$ cat config.mk
export PLATFORM = asap7
export DESIGN_NAME = mant_scheduler
export DESIGN_NICKNAME = d
export VERILOG_FILES = /design/src/rtl/mant_scheduler.sv
export SDC_FILE = /design/constraint.sdc
export NUM_CORES = 1
export LEC_CHECK = 0
export BUFFER_PORTS_ARGS = -buffer_cell BUFx2_ASAP7_75t_R
export CAP_MARGIN = 30
export CELL_PAD_IN_SITES_DETAIL_PLACEMENT = 1
export CELL_PAD_IN_SITES_GLOBAL_PLACEMENT = 1
export CORE_MARGIN = 1.2
export CORE_UTILIZATION = 52
export CORNER = TC
export DETAILED_ROUTE_END_ITERATION = 16
export HOLD_SLACK_MARGIN = 15.0
export MAX_ROUTING_LAYER = M5
export PLACE_DENSITY = 0.82
export SKIP_LAST_GASP = 1
export SLEW_MARGIN = 20
export SYNTH_ARGS = -nofsm -noshare
export SYNTH_HDL_FRONTEND = slang
export SYNTH_HIERARCHICAL = 1
export SYNTH_MINIMUM_KEEP_SIZE = 0
export SYNTH_SLANG_ARGS = --single-unit
$ cat constraint.sdc
# times in ps, capacitances in fF
create_clock -name clk -period 1040 [get_ports clk]
set_clock_uncertainty 5 [all_clocks]
set_input_delay 156 -clock clk [delete_from_list [all_inputs] [get_ports clk]]
set_output_delay 156 -clock clk [all_outputs]
set_load 1 [all_outputs]
$ cat src/rtl/mant_scheduler.sv
// Round-robin scheduler for one shared maintenance unit across N_REQ subsystems.
// Due (interval-expired) requests outrank manual ones; start/done handshake with timeout.
module mant_lane #(
  parameter int INTERVAL = 200,
  parameter int CW       = 8
) (
  input  logic          clk,
  input  logic          rst,
  input  logic          run,
  input  logic          gnt,
  input  logic          clr,
  output logic [CW-1:0] cnt,
  output logic          due
);
  logic [CW-1:0] cnt_nxt;

  always_comb begin
    cnt_nxt = cnt;
    if (clr)
      cnt_nxt = '0;
    else if (run && !gnt && cnt != CW'(INTERVAL))
      cnt_nxt = cnt + 1'b1;
  end

  // due tracks the next count so it always matches the current op count
  always_ff @(posedge clk or posedge rst) begin
    if (rst) begin
      cnt <= '0;
      due <= 1'b0;
    end else begin
      cnt <= cnt_nxt;
      due <= (cnt_nxt == CW'(INTERVAL));
    end
  end
endmodule

module mant_scheduler #(
  parameter int N_REQ       = 4,
  parameter int INTERVAL    = 200,
  parameter int SVC_TIMEOUT = 32,
  parameter int CW          = 8
) (
  input  logic                     clk,
  input  logic                     rst,
  input  logic [N_REQ-1:0]         run,
  input  logic [N_REQ-1:0]         req,
  input  logic                     svc_done,
  input  logic                     err_clr,
  output logic [N_REQ-1:0]         gnt,
  output logic                     start,
  output logic [$clog2(N_REQ)-1:0] cur_id,
  output logic                     done,
  output logic [N_REQ-1:0]         due,
  output logic                     err
);
  localparam int IDW = $clog2(N_REQ);
  localparam int TW  = $clog2(SVC_TIMEOUT + 1);

  typedef enum logic [2:0] {S_IDLE, S_GRANT, S_SERVICE, S_DONE, S_ERROR} state_t;

  state_t                     state;
  logic [N_REQ-1:0][CW-1:0]   op_cnt;
  logic [N_REQ-1:0]           clr;
  logic [N_REQ-1:0]           pend;
  logic [IDW-1:0]             rr_ptr;
  logic [IDW-1:0]             win;
  logic                       hit;
  logic [TW-1:0]              timer;
  logic                       busy;

  assign busy  = (state == S_GRANT) || (state == S_SERVICE);
  assign start = (state == S_GRANT);
  assign done  = (state == S_DONE);
  assign err   = (state == S_ERROR);
  assign pend  = (due != '0) ? due : req;

  for (genvar i = 0; i < N_REQ; i++) begin : g_lane
    assign gnt[i] = busy && (cur_id == IDW'(i));
    assign clr[i] = (state == S_SERVICE) && svc_done && (cur_id == IDW'(i));
    mant_lane #(.INTERVAL(INTERVAL), .CW(CW)) u_lane (
      .clk (clk),
      .rst (rst),
      .run (run[i]),
      .gnt (gnt[i]),
      .clr (clr[i]),
      .cnt (op_cnt[i]),
      .due (due[i])
    );
  end

  // first pending bit at or after rr_ptr, wrapping
  always_comb begin
    int j;
    j   = 0;
    win = '0;
    hit = 1'b0;
    for (int k = 0; k < N_REQ; k++) begin
      j = int'(rr_ptr) + k;
      if (j >= N_REQ) j = j - N_REQ;
      if (!hit && pend[j]) begin
        hit = 1'b1;
        win = IDW'(j);
      end
    end
  end

  // timer counts cycles since start (0 in the GRANT cycle)
  always_ff @(posedge clk or posedge rst) begin
    if (rst) begin
      state  <= S_IDLE;
      cur_id <= '0;
      rr_ptr <= '0;
      timer  <= '0;
    end else begin
      case (state)
        S_IDLE: if (hit) begin
          cur_id <= win;
          timer  <= '0;
          state  <= S_GRANT;
        end
        S_GRANT: begin
          timer <= timer + 1'b1;
          state <= S_SERVICE;
        end
        S_SERVICE: begin
          timer <= timer + 1'b1;
          if (svc_done) begin
            state  <= S_DONE;
            rr_ptr <= (cur_id == IDW'(N_REQ - 1)) ? '0 : cur_id + 1'b1;
          end else if (timer == TW'(SVC_TIMEOUT - 1)) begin
            state <= S_ERROR;
          end
        end
        S_DONE:  state <= S_IDLE;
        S_ERROR: if (err_clr) state <= S_IDLE;
        default: state <= S_IDLE;
      endcase
    end
  end
endmodule

==> After elaboration in Yosys (flattened, before gate mapping) <==
Cells that the tools add are included.
Widths: inputs -> output; s select.
{ "word_totals": {"register_bits": 49, "mem_bits_ro": 0, "ramBits": 0, "latch_bits": 0, "input_bits": 12, "memories": 0} }
{ "classes": {"multipliers": 0, "magnitude_cmp": 8, "bitwise_logic": 0, "reduce_logical": 37, "div_mod_pow": 0, "n_eq_ne": 19, "shift": 0, "add_sub_neg": 13, "muxes": 41} }
{ "ops": {"columns": ["operator", "n"], "rows": [
  ["$lt 32x4->1 const B", 4],
  ["$mux 32", 4],
  ["$mux 8", 8],
  ["$add 8x1->8 const B", 4],
  ["$eq 8x8->1 const B", 4],
  ["$ne 8x8->1 const B", 4],
  ["$logic_and 1x1->1", 20],
  ["$mux 1", 12],
  ["$mux 3", 4],
  ["$pmux 3 s4", 1],
  ["$pmux 6 s2", 1],
  ["$sub 3x3->4 const B", 3],
  ["$mux 2", 5],
  ["$ge 3x3->1 const B", 3],
  ["$bmux 1 s2", 4],
  ["$logic_not 1->1", 7],
  ["$add 2x2->3 const B", 2],
  ["$add 6x1->6 const B", 1],
  ["$eq 3x2->1 const B", 2],
  ["$eq 6x5->1 const B", 1],
  ["$mux 6", 1],
  ["$reduce_and 2->1", 3],
  ["$eq 2x2->1 const B", 2],
  ["$mux 4", 1],
  ["other kinds (16)", 17]
]} }

==> Depth between registers and ports, before layout <==
Gate-level depths: netlist of run 1.
{ "logic_depth": {"ltp_word": 17, "ltp_mapped": 10} }

==> By module <==
The synthesis of run 1 kept the hierarchy.
{ "by_module_without_submodules": {"columns": ["module", "seq_area_each_um2", "n_inst", "area_per_inst_um2", "cells_each"], "rows": [
  ["mant_lane", 3.412, 4, 7.421, 55],
  ["mant_scheduler", 4.928, 1, 15.076, 116]
]} }

==> Worst setup path before layout of run 1 <==
No wires, ideal clock.
{ "synth_timing": {"path_kind": "input-to-reg", "from": "input svc_done", "to": "register g_lane[2].u_lane.due", "arrival_time_ps": 321.4, "path_buffers": 1, "required_ps": 1015.2, "setup_slack_ps": 693.9, "cell_stages": 7, "setup_time_ps": 19.8, "path_cell_list": "AND2x2 > AND3x1 > BUFx2 > INVx1 > NAND2x1 > AO21x1 > OA211x2"} }
{ "synth_via": {"elab_chain_cells": 4} }
{ "synth_lines": {"columns": ["item", "line", "text"], "rows": [
  ["start: declaration", "47", "input logic svc_done,"],
  ["$logic_and 1x1->1 (2 in a row)", "79", "assign clr[i] = (state == S_SERVICE) && svc_done && (cur_id == IDW'(i));"],
  ["net clr[2]", "63", "logic [N_REQ-1:0] clr;"],
  ["$mux 8", "19", "if (clr)"],
  ["$eq 8x8->1", "32", "due <= (cnt_nxt == CW'(INTERVAL));"],
  ["end signal: assignment", "32", null],
  ["end: declaration", "13", "output logic due"]
]} }
The timed path passes the listed nets, and every way through them passes these cells.
A chain may end at the register's enable or synchronous reset.

==> Worst setup path in the final report of run 1 <==
{ "layout_timing": {"from": "register state[1]", "to": "output gnt[2]"} }
{ "layout_via": {"elab_chain_cells": 3, "elab_cells_between_ends": 4} }
{ "layout_lines": {"columns": ["item", "line", "text"], "rows": [
  ["start: declaration", "61", "state_t state;"],
  ["start signal: assignment", "110", "state <= S_IDLE;"],
  ["start signal: assignment", "119", "state <= S_GRANT;"],
  ["start signal: assignment", "123", "state <= S_SERVICE;"],
  ["$eq 3x1->1 / $eq 3x2->1 (equally long branches)", "71", "assign busy = (state == S_GRANT) || (state == S_SERVICE);"],
  ["$logic_or 1x1->1 (*)", "71", null],
  ["$logic_and 1x1->1 (*)", "78", "assign gnt[i] = busy && (cur_id == IDW'(i));"],
  ["end: declaration", "49", "output logic [N_REQ-1:0] gnt,"]
]} }
Every way passes the cells marked *; elsewhere a longest branch is shown, timed or not.

==> results of run 1 <==
-- power by group through the flow --
stage / Sequential, W / Combinational, W / Clock [W]
CTS: 0.000118 / 0.000122 / 0.0000278
global placement: 0.000119 / 0.000119 / 0
floorplan: 0.000114 / 0.000108 / 0
finish: 0.000118 / 0.000121 / 0.0000275
global route: 0.000120 / 0.000128 / 0.0000292
detailed placement: 0.000120 / 0.000121 / 0
-- per-stage QoR --
stage	total power, W	hold WS [ps]	util	setup slack [ps]	instance area, µm²
floorplan	0.0002214	56.28	-	693.9	45.99
global placement	0.0002383	59.60	0.6044	650.2	49.15
detailed placement	0.0002411	61.12	0.6044	646.9	49.15
CTS	0.0002675	59.19	0.6131	582.5	49.85
global route	0.0002780	61.64	0.6131	572.1	49.85
finish	0.0002670	59.32	0.6131	583.5	49.85
-- layer usage --
layer,vias up,global-route usage,share of wire
M5,0,0.02033,0.026
M7,-,-,0
M1,1162,-,-
M6,0,-,0
M3,137,0.1642,0.52
M4,21,0.01471,0.058
M2,1716,0.1730,0.39
-- flip-flops by register name, indices dropped and copies added (netlist names) --
register and flops:
cur_id 2, g_lane.u_lane/due 4, rr_ptr 2, timer 6, state 3, g_lane.u_lane/cnt 32
-- cell type report --
cell class	instances	area, µm²	share of cell area
clock buffers	6	0.5395	0.01082
flip-flops and latches	49	18.57	0.3726
repair buffers	24	1.750	0.03510
clock inverters	2	0.1604	0.003217
multi-input cells	209	22.53	0.4519
tie cells	49	2.143	0.04300
inverters	51	2.231	0.04475
well taps	66	1.925	0.03861
-- placed cells by master, fill, tap and decap left out, types with 10 or more instances in the layout --
master	instances
INVx1	51
DFFASRHQNx1	49
TIEHIx1	49
AND3x1	35
BUFx2	29
OR3x1	24
NOR2x1	17
NAND2x1	15
OAI21x1	13
OR2x2	12
AO21x1	10
-- worst max path at each step --
stage	to	slack (ps)
3_5_place_dp	g_lane[1].u_lane/due	647
4_1_cts	gnt[2]	582
2_1_floorplan	g_lane[2].u_lane/due	694
3_3_place_gp	g_lane[1].u_lane/due	650
5_1_grt	gnt[2]	572
6_report	gnt[2]	583
==> impl_table.tex, run 1 <==
\begin{tabular}{lr}
\hline
Metric & Value \\
\hline
\multicolumn{2}{l}{\textbf{Placement}} \\
\quad Placed wire-length estimate after detailed placement & 658.6 µm \\
\quad Number of port buffers & 24 \\
\quad Final weighted congestion of routability-driven global placement & 0.6085 \\
\quad Placed cell count & 448 \\
\multicolumn{2}{l}{\textbf{Route}} \\
\quad M2 layer wirelength in the final routing & 320 µm \\
\quad Via count normalized by instance count & 6.658 \\
\quad WL/cell & 1.803 µm \\
\quad Total DRC errors in the routed layout & 0 \\
\quad Post-Route WL & 822 µm \\
\quad Pre-antenna DRT Iters & 5 \\
\quad Post-route antenna net violation count & 0 \\
\quad Routed wl M4 & 48 µm \\
\quad M3 wire len & 431 µm \\
\quad Number of vias after detailed routing & 3036 \\
\quad Number of DRC markers after the initial detailed-route iteration & 71 \\
\multicolumn{2}{l}{\textbf{Flow run}} \\
\quad Number of violations of the max-capacitance limit & 0 \\
\multicolumn{2}{l}{\textbf{Clocking}} \\
\quad Clock-pin slew reported for the worst setup and hold paths after clock tree synthesis & 46 ps \\
\quad Clock tree root driver cell & BUFx2 \\
\quad Number of buffers inserted to repair setup after CTS & 0 \\
\quad Number of clock buffers inserted by TritonCTS & 5 \\
\quad \# H-tree levels & 2 \\
\quad Hold buffer count at CTS & 0 \\
\quad CTS sink cnt & 49 \\
\quad Buffers from clock root to sink, at most & 2 \\
\quad Worst skew pair latency & 58 ps \\
\quad Total of cells resized after clock tree synthesis & 0 \\
\quad Clock tree from TritonCTS & done \\
\multicolumn{2}{l}{\textbf{Critical path}} \\
\quad Endpoint of the lowest-slack register-to-register path & g\_lane[1].u\_lane/due \\
\quad R2R setup slack & 654 ps \\
\quad Delay of the slowest critical-path stage & 93 ps \\
\quad Logic depth of the worst path, buffers included & 4 \\
\quad Worst Setup End Kind & output port \\
\quad Crit path cell chain & XOR2x1, AND2x2, AND3x1, BUFx2 \\
\quad Origin of the critical flop-to-flop path & state[1] \\
\quad Required time of the critical path & 879 ps \\
\quad Startpoint Class & flop \\
\quad Critical path's top delay family & flip-flops \\
\quad Number of buffers and inverters on the critical path & 1 \\
\quad Endpoint arrival time on the critical path & 296 ps \\
\quad Critical-path cell with the highest stage delay & DFFASRHQNx1 \\
\quad Launching element of the worst setup path & state[1] \\
\quad Largest fanout of any net on the critical path & 8 \\
\quad Number of cells on the worst reg-to-reg path & 7 \\
\quad Critical setup path kind & reg2out \\
\multicolumn{2}{l}{\textbf{Layout}} \\
\quad Antenna diode count & 0 \\
\quad Final cell count without fillers & 456 \\
\quad Synth-to-Final Area Change & 13.14\% \\
\quad Filler instances & 641 \\
\quad Final-stage net count & 401 \\
\quad Share of post-route cells with drive strength above 1 & 0.2128 \\
\multicolumn{2}{l}{\textbf{STA}} \\
\quad Final-report hold violation count & 0 \\
\quad Final setup violation count & 0 \\
\quad Max Freq & 2190 MHz \\
\quad Setup repair after global routing missed its margin & no \\
\quad Relative slew margins & 0.6313 \\
\quad Final sum of negative setup slack & 0 ps \\
\quad Pins Over Slew Limit & 0 \\
\quad Transition at the pin with the smallest max-transition slack & 118.0 ps \\
\quad Final Cycle Share & 0.4390 \\
\quad Post-layout minimum cycle time & 456.5 ps \\
\multicolumn{2}{l}{\textbf{GRT}} \\
\quad Wire length of the first global-routing pass & 1.377 mm \\
\quad Via count of the first global-routing pass & 2945 \\
\quad Total congestion overflow after global routing & 0 \\
\quad Maximum number of pins on one net before global-route repair & 16 \\
\quad All-layer global routing usage & 0.09990 \\
\multicolumn{2}{l}{\textbf{Floorplanning}} \\
\quad Area of the die & 134.7 µm² \\
\quad Num rows & 33 \\
\quad Die outline width & 11.61 µm \\
\quad Std-Cell Core Area & 81.31 µm² \\
\quad \# IOs & 25 \\
\quad Starting density of the core & 0.5419 \\
\quad Overall die height & 11.61 µm \\
\multicolumn{2}{l}{\textbf{Worst hold path}} \\
\quad Worst Hold Endpoint & g\_lane[2].u\_lane/cnt[2] \\
\quad Worst Hold Launch & g\_lane[2].u\_lane/cnt[2] \\
\quad Worst hold path type & reg2reg \\
\quad WHS Path Cells & 1 \\
\multicolumn{2}{l}{\textbf{Power and ir drop}} \\
\quad Leak & 31.38 nW \\
\quad Power density over the cells & 5356 nW/µm² \\
\quad Sw Share & 0.4329 \\
\quad Internal power consumption & 0.0001514 W \\
\quad Share of power burned in the clock network & 0.103 \\
\quad Sw Pwr & 0.0001156 W \\
\quad Part of the total power dissipated in combinational logic & 0.455 \\
\quad Worst IR drop on VDD & 1.063 mV \\
\quad Part of the total power dissipated in sequential elements & 0.442 \\
\multicolumn{2}{l}{\textbf{Synthesis}} \\
\quad Synth warn & 36 \\
\quad Cell count after synthesis & 320 \\
\quad Mean post-synth cell area & 0.1377 µm² \\
\quad Cell area after synthesis & 44.06 µm² \\
\multicolumn{2}{l}{\textbf{Status}} \\
\quad Status & complete, no violations \\
\hline
\end{tabular}
(Power assumes the default switching activity.)
==> inputs of run 2 (changes only) <==
--- a/config.mk
+++ b/config.mk
@@ -10,12 +10,12 @@
 export CELL_PAD_IN_SITES_DETAIL_PLACEMENT = 1
 export CELL_PAD_IN_SITES_GLOBAL_PLACEMENT = 1
 export CORE_MARGIN = 1.2
-export CORE_UTILIZATION = 52
+export CORE_UTILIZATION = 44
 export CORNER = TC
 export DETAILED_ROUTE_END_ITERATION = 16
 export HOLD_SLACK_MARGIN = 15.0
 export MAX_ROUTING_LAYER = M5
-export PLACE_DENSITY = 0.82
+export PLACE_DENSITY = 0.74
 export SKIP_LAST_GASP = 1
 export SLEW_MARGIN = 20
 export SYNTH_ARGS = -nofsm -noshare
==> constraint.sdc (replaced) <==
# times in ps, capacitances in fF
create_clock -name clk -period 390 [get_ports clk]
set_clock_uncertainty 5 [all_clocks]
set_input_delay 58.5 -clock clk [delete_from_list [all_inputs] [get_ports clk]]
set_output_delay 58.5 -clock clk [all_outputs]
set_load 1 [all_outputs]
==> impl_table.tex, run 2 (same netlist as run 1, synthesis figures left out) <==
\begin{tabular}{lr}
\hline
Metric & Value \\
\hline
\multicolumn{2}{l}{\textbf{GRT}} \\
\quad Wire length of the first global-routing pass & 1.366 mm \\
\quad Via count of the first global-routing pass & 2912 \\
\quad All-layer global routing usage & 0.08822 \\
\quad Maximum number of pins on one net before global-route repair & 16 \\
\quad Total congestion overflow after global routing & 0 \\
\multicolumn{2}{l}{\textbf{STA}} \\
\quad Post-layout minimum cycle time & 348.6 ps \\
\quad Final Cycle Share & 0.8939 \\
\quad Final-report hold violation count & 0 \\
\quad Crit path setup slack, layout & 41.36 ps \\
\quad Pins Over Slew Limit & 0 \\
\quad Relative slew margins & 0.6303 \\
\quad Setup repair after global routing missed its margin & no \\
\quad Final sum of negative setup slack & 0 ps \\
\quad Max Freq & 2868 MHz \\
\quad Transition at the pin with the smallest max-transition slack & 118.3 ps \\
\quad Final setup violation count & 0 \\
\multicolumn{2}{l}{\textbf{Route}} \\
\quad Via count normalized by instance count & 6.410 \\
\quad WL/cell & 1.726 µm \\
\quad Post-route antenna net violation count & 0 \\
\quad Number of DRC markers after the initial detailed-route iteration & 77 \\
\quad M3 wire len & 431 µm \\
\quad Total DRC errors in the routed layout & 0 \\
\quad Pre-antenna DRT Iters & 2 \\
\quad Post-Route WL & 813 µm \\
\quad Routed wl M4 & 35 µm \\
\quad M2 layer wirelength in the final routing & 327 µm \\
\quad Number of vias after detailed routing & 3019 \\
\multicolumn{2}{l}{\textbf{Floorplanning}} \\
\quad Overall die height & 12.41 µm \\
\quad Die outline width & 12.41 µm \\
\quad \# IOs & 25 \\
\quad Num rows & 36 \\
\quad Area of the die & 153.9 µm² \\
\quad Starting density of the core & 0.4562 \\
\quad Std-Cell Core Area & 96.58 µm² \\
\multicolumn{2}{l}{\textbf{Clocking}} \\
\quad Number of buffers inserted to repair setup after CTS & 0 \\
\quad \# H-tree levels & 2 \\
\quad Clock-pin slew reported for the worst setup and hold paths after clock tree synthesis & 49 ps \\
\quad Number of clock buffers inserted by TritonCTS & 5 \\
\quad Worst skew pair latency & 59 ps \\
\quad Buffers from clock root to sink, at most & 2 \\
\quad CTS sink cnt & 49 \\
\quad Clock tree root driver cell & BUFx2 \\
\quad Clock tree from TritonCTS & done \\
\multicolumn{2}{l}{\textbf{Layout}} \\
\quad Antenna diode count & 0 \\
\quad Post-route design area & 50.80 µm² \\
\quad Synth-to-Final Area Change & 15.29\% \\
\quad Leading cell type in the layout, fill and taps excluded & INVx1 \\
\quad Share of post-route cells with drive strength above 1 & 0.2306 \\
\quad Commonest cells after routing, fill and taps aside & INVx1 (51), DFFASRHQNx1 (49), TIEHIx1 (49), AND3x1 (35), BUFx2 (31) \\
\quad Final-stage net count & 410 \\
\quad Final cell count without fillers & 471 \\
\quad Max reg flops & 32 \\
\quad Registers with the most flip-flops & g\_lane.u\_lane/cnt x32, timer x6, g\_lane.u\_lane/due x4 \\
\quad Share of the core filled with cells & 0.5260 \\
\quad Largest register by flop count & g\_lane.u\_lane/cnt \\
\multicolumn{2}{l}{\textbf{Critical path}} \\
\quad Crit path cell chain & XOR2x1, AND2x2, AND3x1, OR5x1, OR3x1, XNOR2x1, OA211x2 \\
\quad Required time of the critical path & 426 ps \\
\quad Critical-path cell with the highest stage delay & DFFASRHQNx1 \\
\quad Number of buffers and inverters on the critical path & 0 \\
\quad Logic depth of the worst path, buffers included & 7 \\
\quad Startpoint Class & flop \\
\quad Critical path's top delay family & simple AND/OR/NAND/NOR gates \\
\quad Critical setup path kind & reg2reg \\
\quad Endpoint arrival time on the critical path & 385 ps \\
\quad Largest fanout of any net on the critical path & 5 \\
\quad Worst Setup End Kind & flop \\
\quad Delay of the slowest critical-path stage & 76 ps \\
\quad Number of cells on the worst reg-to-reg path & 7 \\
\multicolumn{2}{l}{\textbf{Power and ir drop}} \\
\quad Worst IR drop on VDD & 3.180 mV \\
\quad Sw Share & 0.4264 \\
\quad Sw Pwr & 0.0003059 W \\
\quad Leak & 32.73 nW \\
\quad Part of the total power dissipated in combinational logic & 0.461 \\
\quad Share of power burned in the clock network & 0.105 \\
\quad Power density over the cells & 14120 nW/µm² \\
\quad Part of the total power dissipated in sequential elements & 0.433 \\
\quad Internal power consumption & 0.0004115 W \\
\multicolumn{2}{l}{\textbf{Placement}} \\
\quad Placed cell count & 461 \\
\quad Final weighted congestion of routability-driven global placement & 0.5895 \\
\quad Setup WS pre-CTS & 50.21 ps \\
\quad Post-place instance area & 49.94 µm² \\
\quad Placed wire-length estimate after detailed placement & 648.8 µm \\
\quad Number of port buffers & 24 \\
\multicolumn{2}{l}{\textbf{Worst hold path}} \\
\quad Worst hold path type & in2async \\
\multicolumn{2}{l}{\textbf{Flow run}} \\
\quad Number of violations of the max-capacitance limit & 0 \\
\multicolumn{2}{l}{\textbf{Status}} \\
\quad Status & complete, no violations \\
\hline
\end{tabular}
## run 2: final timing paths
kind | end | startpoint | slack, ps
setup / recovery | g_lane[1].u_lane/due | state[0] | 41
hold / removal | g_lane[1].u_lane/cnt[5] | rst | 26
setup reg to reg | g_lane[1].u_lane/due | state[0] | 41
hold reg to reg | g_lane[1].u_lane/cnt[2] | g_lane[1].u_lane/cnt[2] | 58
max in group asynchronous | timer[2] | rst | 309
min in group clk | state[2] | err_clr | 27
## run 2: power by group through the flow
stage	combinational (W)	sequential [W]	clock, W
after CTS	0.000334	0.000311	0.0000779
after global routing	0.000351	0.000318	0.0000817
final	0.000331	0.000311	0.0000756
after detailed placement	0.000333	0.000316	0
after global placement	0.000327	0.000315	0
after floorplan	0.000287	0.000303	0
## run 2: cell type report
type	count	area (µm²)
Inverter	51	2.231
Clock inverter	2	0.1458
Clock buffer	6	0.5686
Sequential cell	49	18.57
Tap cell	72	2.100
Multi-Input combinational cell	209	22.53
Tie cell	49	2.143
Fill cell	694	45.78
Timing Repair Buffer	33	2.508
## run 2: per-stage QoR
step,power (W),hold slack [ps]
finish,0.0007175,25.78
global route,0.0007504,22.87
CTS,0.0007223,24.72
detailed placement,0.0006488,59.98
global placement,0.0006422,59.54
floorplan,0.0005903,51.09
## run 2: what timing repair did
| item | CTS | global route |
|---|---|---|
| endpoints found under the hold margin | 37 | 0 |
| resized for setup | 0 | 0 |
| hold buffers | 2 | 0 |
## run 2: routing by layer
layer,GRT usage,share of wire
M2,0.1547,0.40
M5,0.01540,0.023
M3,0.1446,0.53
M4,0.01336,0.043
M6,-,0
M7,-,0
## run 2: worst min-delay path, delay by kind of cell
| family | cells | cell delay [ps] |
|---|---|---|
| buffers and inverters | 3 | 73 |
==> inputs of run 3 (changes only) <==
--- a/config.mk
+++ b/config.mk
@@ -13,6 +13,7 @@
 export CORE_UTILIZATION = 44
 export CORNER = TC
 export DETAILED_ROUTE_END_ITERATION = 16
+export GPL_TIMING_DRIVEN = 0
 export HOLD_SLACK_MARGIN = 15.0
 export MAX_ROUTING_LAYER = M5
 export PLACE_DENSITY = 0.74
==> impl_table.tex, run 3 (same netlist as run 1, synthesis figures left out) <==
\begin{tabular}{lr}
\hline
Metric & Value \\
\hline
\multicolumn{2}{l}{\textbf{STA}} \\
\quad Pins Over Slew Limit & 0 \\
\quad Worst slack on hold paths & 30.61 ps \\
\quad Final-report hold violation count & 0 \\
\quad Relative slew margins & 0.6517 \\
\quad Final Cycle Share & 0.9589 \\
\quad Final sum of negative setup slack & 0 ps \\
\quad Post-layout minimum cycle time & 374.0 ps \\
\quad Final setup violation count & 0 \\
\quad Max Freq & 2674 MHz \\
\quad Transition at the pin with the smallest max-transition slack & 111.4 ps \\
\quad Setup repair after global routing missed its margin & no \\
\multicolumn{2}{l}{\textbf{Floorplanning}} \\
\quad Die outline width & 12.41 µm \\
\quad Std-Cell Core Area & 96.58 µm² \\
\quad \# IOs & 25 \\
\quad Area of the die & 153.9 µm² \\
\quad Overall die height & 12.41 µm \\
\quad Num rows & 36 \\
\quad Starting density of the core & 0.4562 \\
\multicolumn{2}{l}{\textbf{Critical path}} \\
\quad R2R setup slack & 16 ps \\
\quad Startpoint Class & flop \\
\quad Required time of the critical path & 424 ps \\
\quad Origin of the critical flop-to-flop path & state[0] \\
\quad Largest fanout of any net on the critical path & 6 \\
\quad Number of cells on the worst reg-to-reg path & 7 \\
\quad Endpoint arrival time on the critical path & 408 ps \\
\quad Endpoint of the lowest-slack register-to-register path & g\_lane[1].u\_lane/due \\
\quad Worst Setup End Kind & flop \\
\quad Critical setup path kind & reg2reg \\
\multicolumn{2}{l}{\textbf{Placement}} \\
\quad Placed wire-length estimate after detailed placement & 627.7 µm \\
\quad Final weighted congestion of routability-driven global placement & 0.5785 \\
\quad Post-place instance area & 49.83 µm² \\
\quad Number of port buffers & 24 \\
\multicolumn{2}{l}{\textbf{GRT}} \\
\quad Via count of the first global-routing pass & 2981 \\
\quad Maximum number of pins on one net before global-route repair & 14 \\
\quad Total congestion overflow after global routing & 0 \\
\quad Wire length of the first global-routing pass & 1.386 mm \\
\quad All-layer global routing usage & 0.08866 \\
\multicolumn{2}{l}{\textbf{Route}} \\
\quad WL/cell & 1.725 µm \\
\quad Post-route antenna net violation count & 0 \\
\quad Pre-antenna DRT Iters & 3 \\
\quad Total DRC errors in the routed layout & 0 \\
\quad Number of DRC markers after the initial detailed-route iteration & 77 \\
\quad Number of vias after detailed routing & 3029 \\
\quad Via count normalized by instance count & 6.458 \\
\quad Post-Route WL & 809 µm \\
\multicolumn{2}{l}{\textbf{Layout}} \\
\quad Leading cell type in the layout, fill and taps excluded & INVx1 \\
\quad Multi-input gate area in the final layout & 22.53 µm² \\
\quad Share of post-route cells with drive strength above 1 & 0.2267 \\
\quad Post-route design area & 50.59 µm² \\
\quad Registers with the most flip-flops & g\_lane.u\_lane/cnt x32, timer x6, g\_lane.u\_lane/due x4 \\
\quad Commonest cells after routing, fill and taps aside & INVx1 (51), DFFASRHQNx1 (49), TIEHIx1 (49), BUFx2 (37), AND3x1 (35) \\
\quad Largest register by flop count & g\_lane.u\_lane/cnt \\
\quad Antenna diode count & 0 \\
\quad Final-stage net count & 409 \\
\quad Synth-to-Final Area Change & 14.82\% \\
\quad Sequential standard cell area & 18.57 µm² \\
\quad Max reg flops & 32 \\
\quad Filler instances & 715 \\
\multicolumn{2}{l}{\textbf{Clocking}} \\
\quad Worst skew pair latency & 57 ps \\
\quad Hold buffer count at CTS & 2 \\
\quad Buffers from clock root to sink, at most & 2 \\
\quad \# H-tree levels & 2 \\
\quad Number of buffers inserted to repair setup after CTS & 0 \\
\quad Number of clock buffers inserted by TritonCTS & 5 \\
\quad Total of cells resized after clock tree synthesis & 0 \\
\quad Clock-pin slew reported for the worst setup and hold paths after clock tree synthesis & 42 ps \\
\quad Clock tree from TritonCTS & done \\
\quad Clock tree root driver cell & BUFx2 \\
\quad CTS sink cnt & 49 \\
\multicolumn{2}{l}{\textbf{Flow run}} \\
\quad Number of violations of the max-capacitance limit & 0 \\
\multicolumn{2}{l}{\textbf{Power and ir drop}} \\
\quad Power density over the cells & 14070 nW/µm² \\
\quad Worst IR drop on VDD & 3.193 mV \\
\quad Total Power & 0.0007117 W \\
\quad Leak & 32.26 nW \\
\multicolumn{2}{l}{\textbf{Status}} \\
\quad Status & complete, no violations \\
\multicolumn{2}{l}{\textbf{Worst hold path}} \\
\quad Worst Hold Endpoint & state[2] \\
\quad WHS Path Cells & 4 \\
\quad Worst Hold Launch & err\_clr \\
\quad Worst hold path type & in2reg \\
\hline
\end{tabular}
run 3: changes by cell type in the layout (fill, tap and decap cells not counted), sizes merged:
cell and change:
INV -2
run 3: area by class of cell:
cell class	instances	area share
plain buffers	6	0.01009
well taps	72	0.04150
flip-flops and latches	49	0.3671
inverters	51	0.04409
clock buffers	7	0.01210
tie cells	49	0.04236
multi-input cells	209	0.4452
repair buffers	26	0.03746
run 3: stage by stage:
stage / std cells / utilization / setup slack [ps]
3_3_place_gp: 460 / 0.5160 / 27.69
3_5_place_dp: 460 / 0.5160 / 23.29
6_report: 469 / 0.5239 / 16.04
2_1_floorplan: 364 / - / 47.48
4_1_cts: 469 / 0.5239 / 17.07
5_1_grt: 469 / 0.5239 / 6.769
run 3: critical path, cell delays in order, from the launching register on:
cell and delay (ps):
DFFASRHQNx1 90, XOR2x1 42, AND2x2 33, AND3x1 28
OR5x1 68, OR3x1 40, XNOR2x1 18, OA211x2 30
run 3: worst max-delay path by stage:
stage | from | to
2_1_floorplan | state[0] | g_lane[2].u_lane/due
3_3_place_gp | state[0] | g_lane[2].u_lane/due
3_5_place_dp | state[0] | g_lane[2].u_lane/due
4_1_cts | state[0] | g_lane[1].u_lane/due
5_1_grt | state[0] | g_lane[2].u_lane/due
6_report | state[0] | g_lane[1].u_lane/due
run 3: routing by layer:
metal  vias to the layer above  wire, µm  share of wire  GRT usage
M4                          26        27          0.033    0.01336
M2                        1746       341           0.42     0.1593
M1                        1180         -              -          -
M5                           0        25          0.031    0.01783
M7                           -         0              0          -
M3                          77       415           0.51     0.1402
M6                           0         0              0          -
run 3: power breakdown:
| group | internal (W) | switching [W] |
|---|---|---|
| Clock | 0.0000243 | 0.0000457 |
| Sequential | 0.000223 | 0.0000891 |
| Combinational | 0.000162 | 0.000168 |
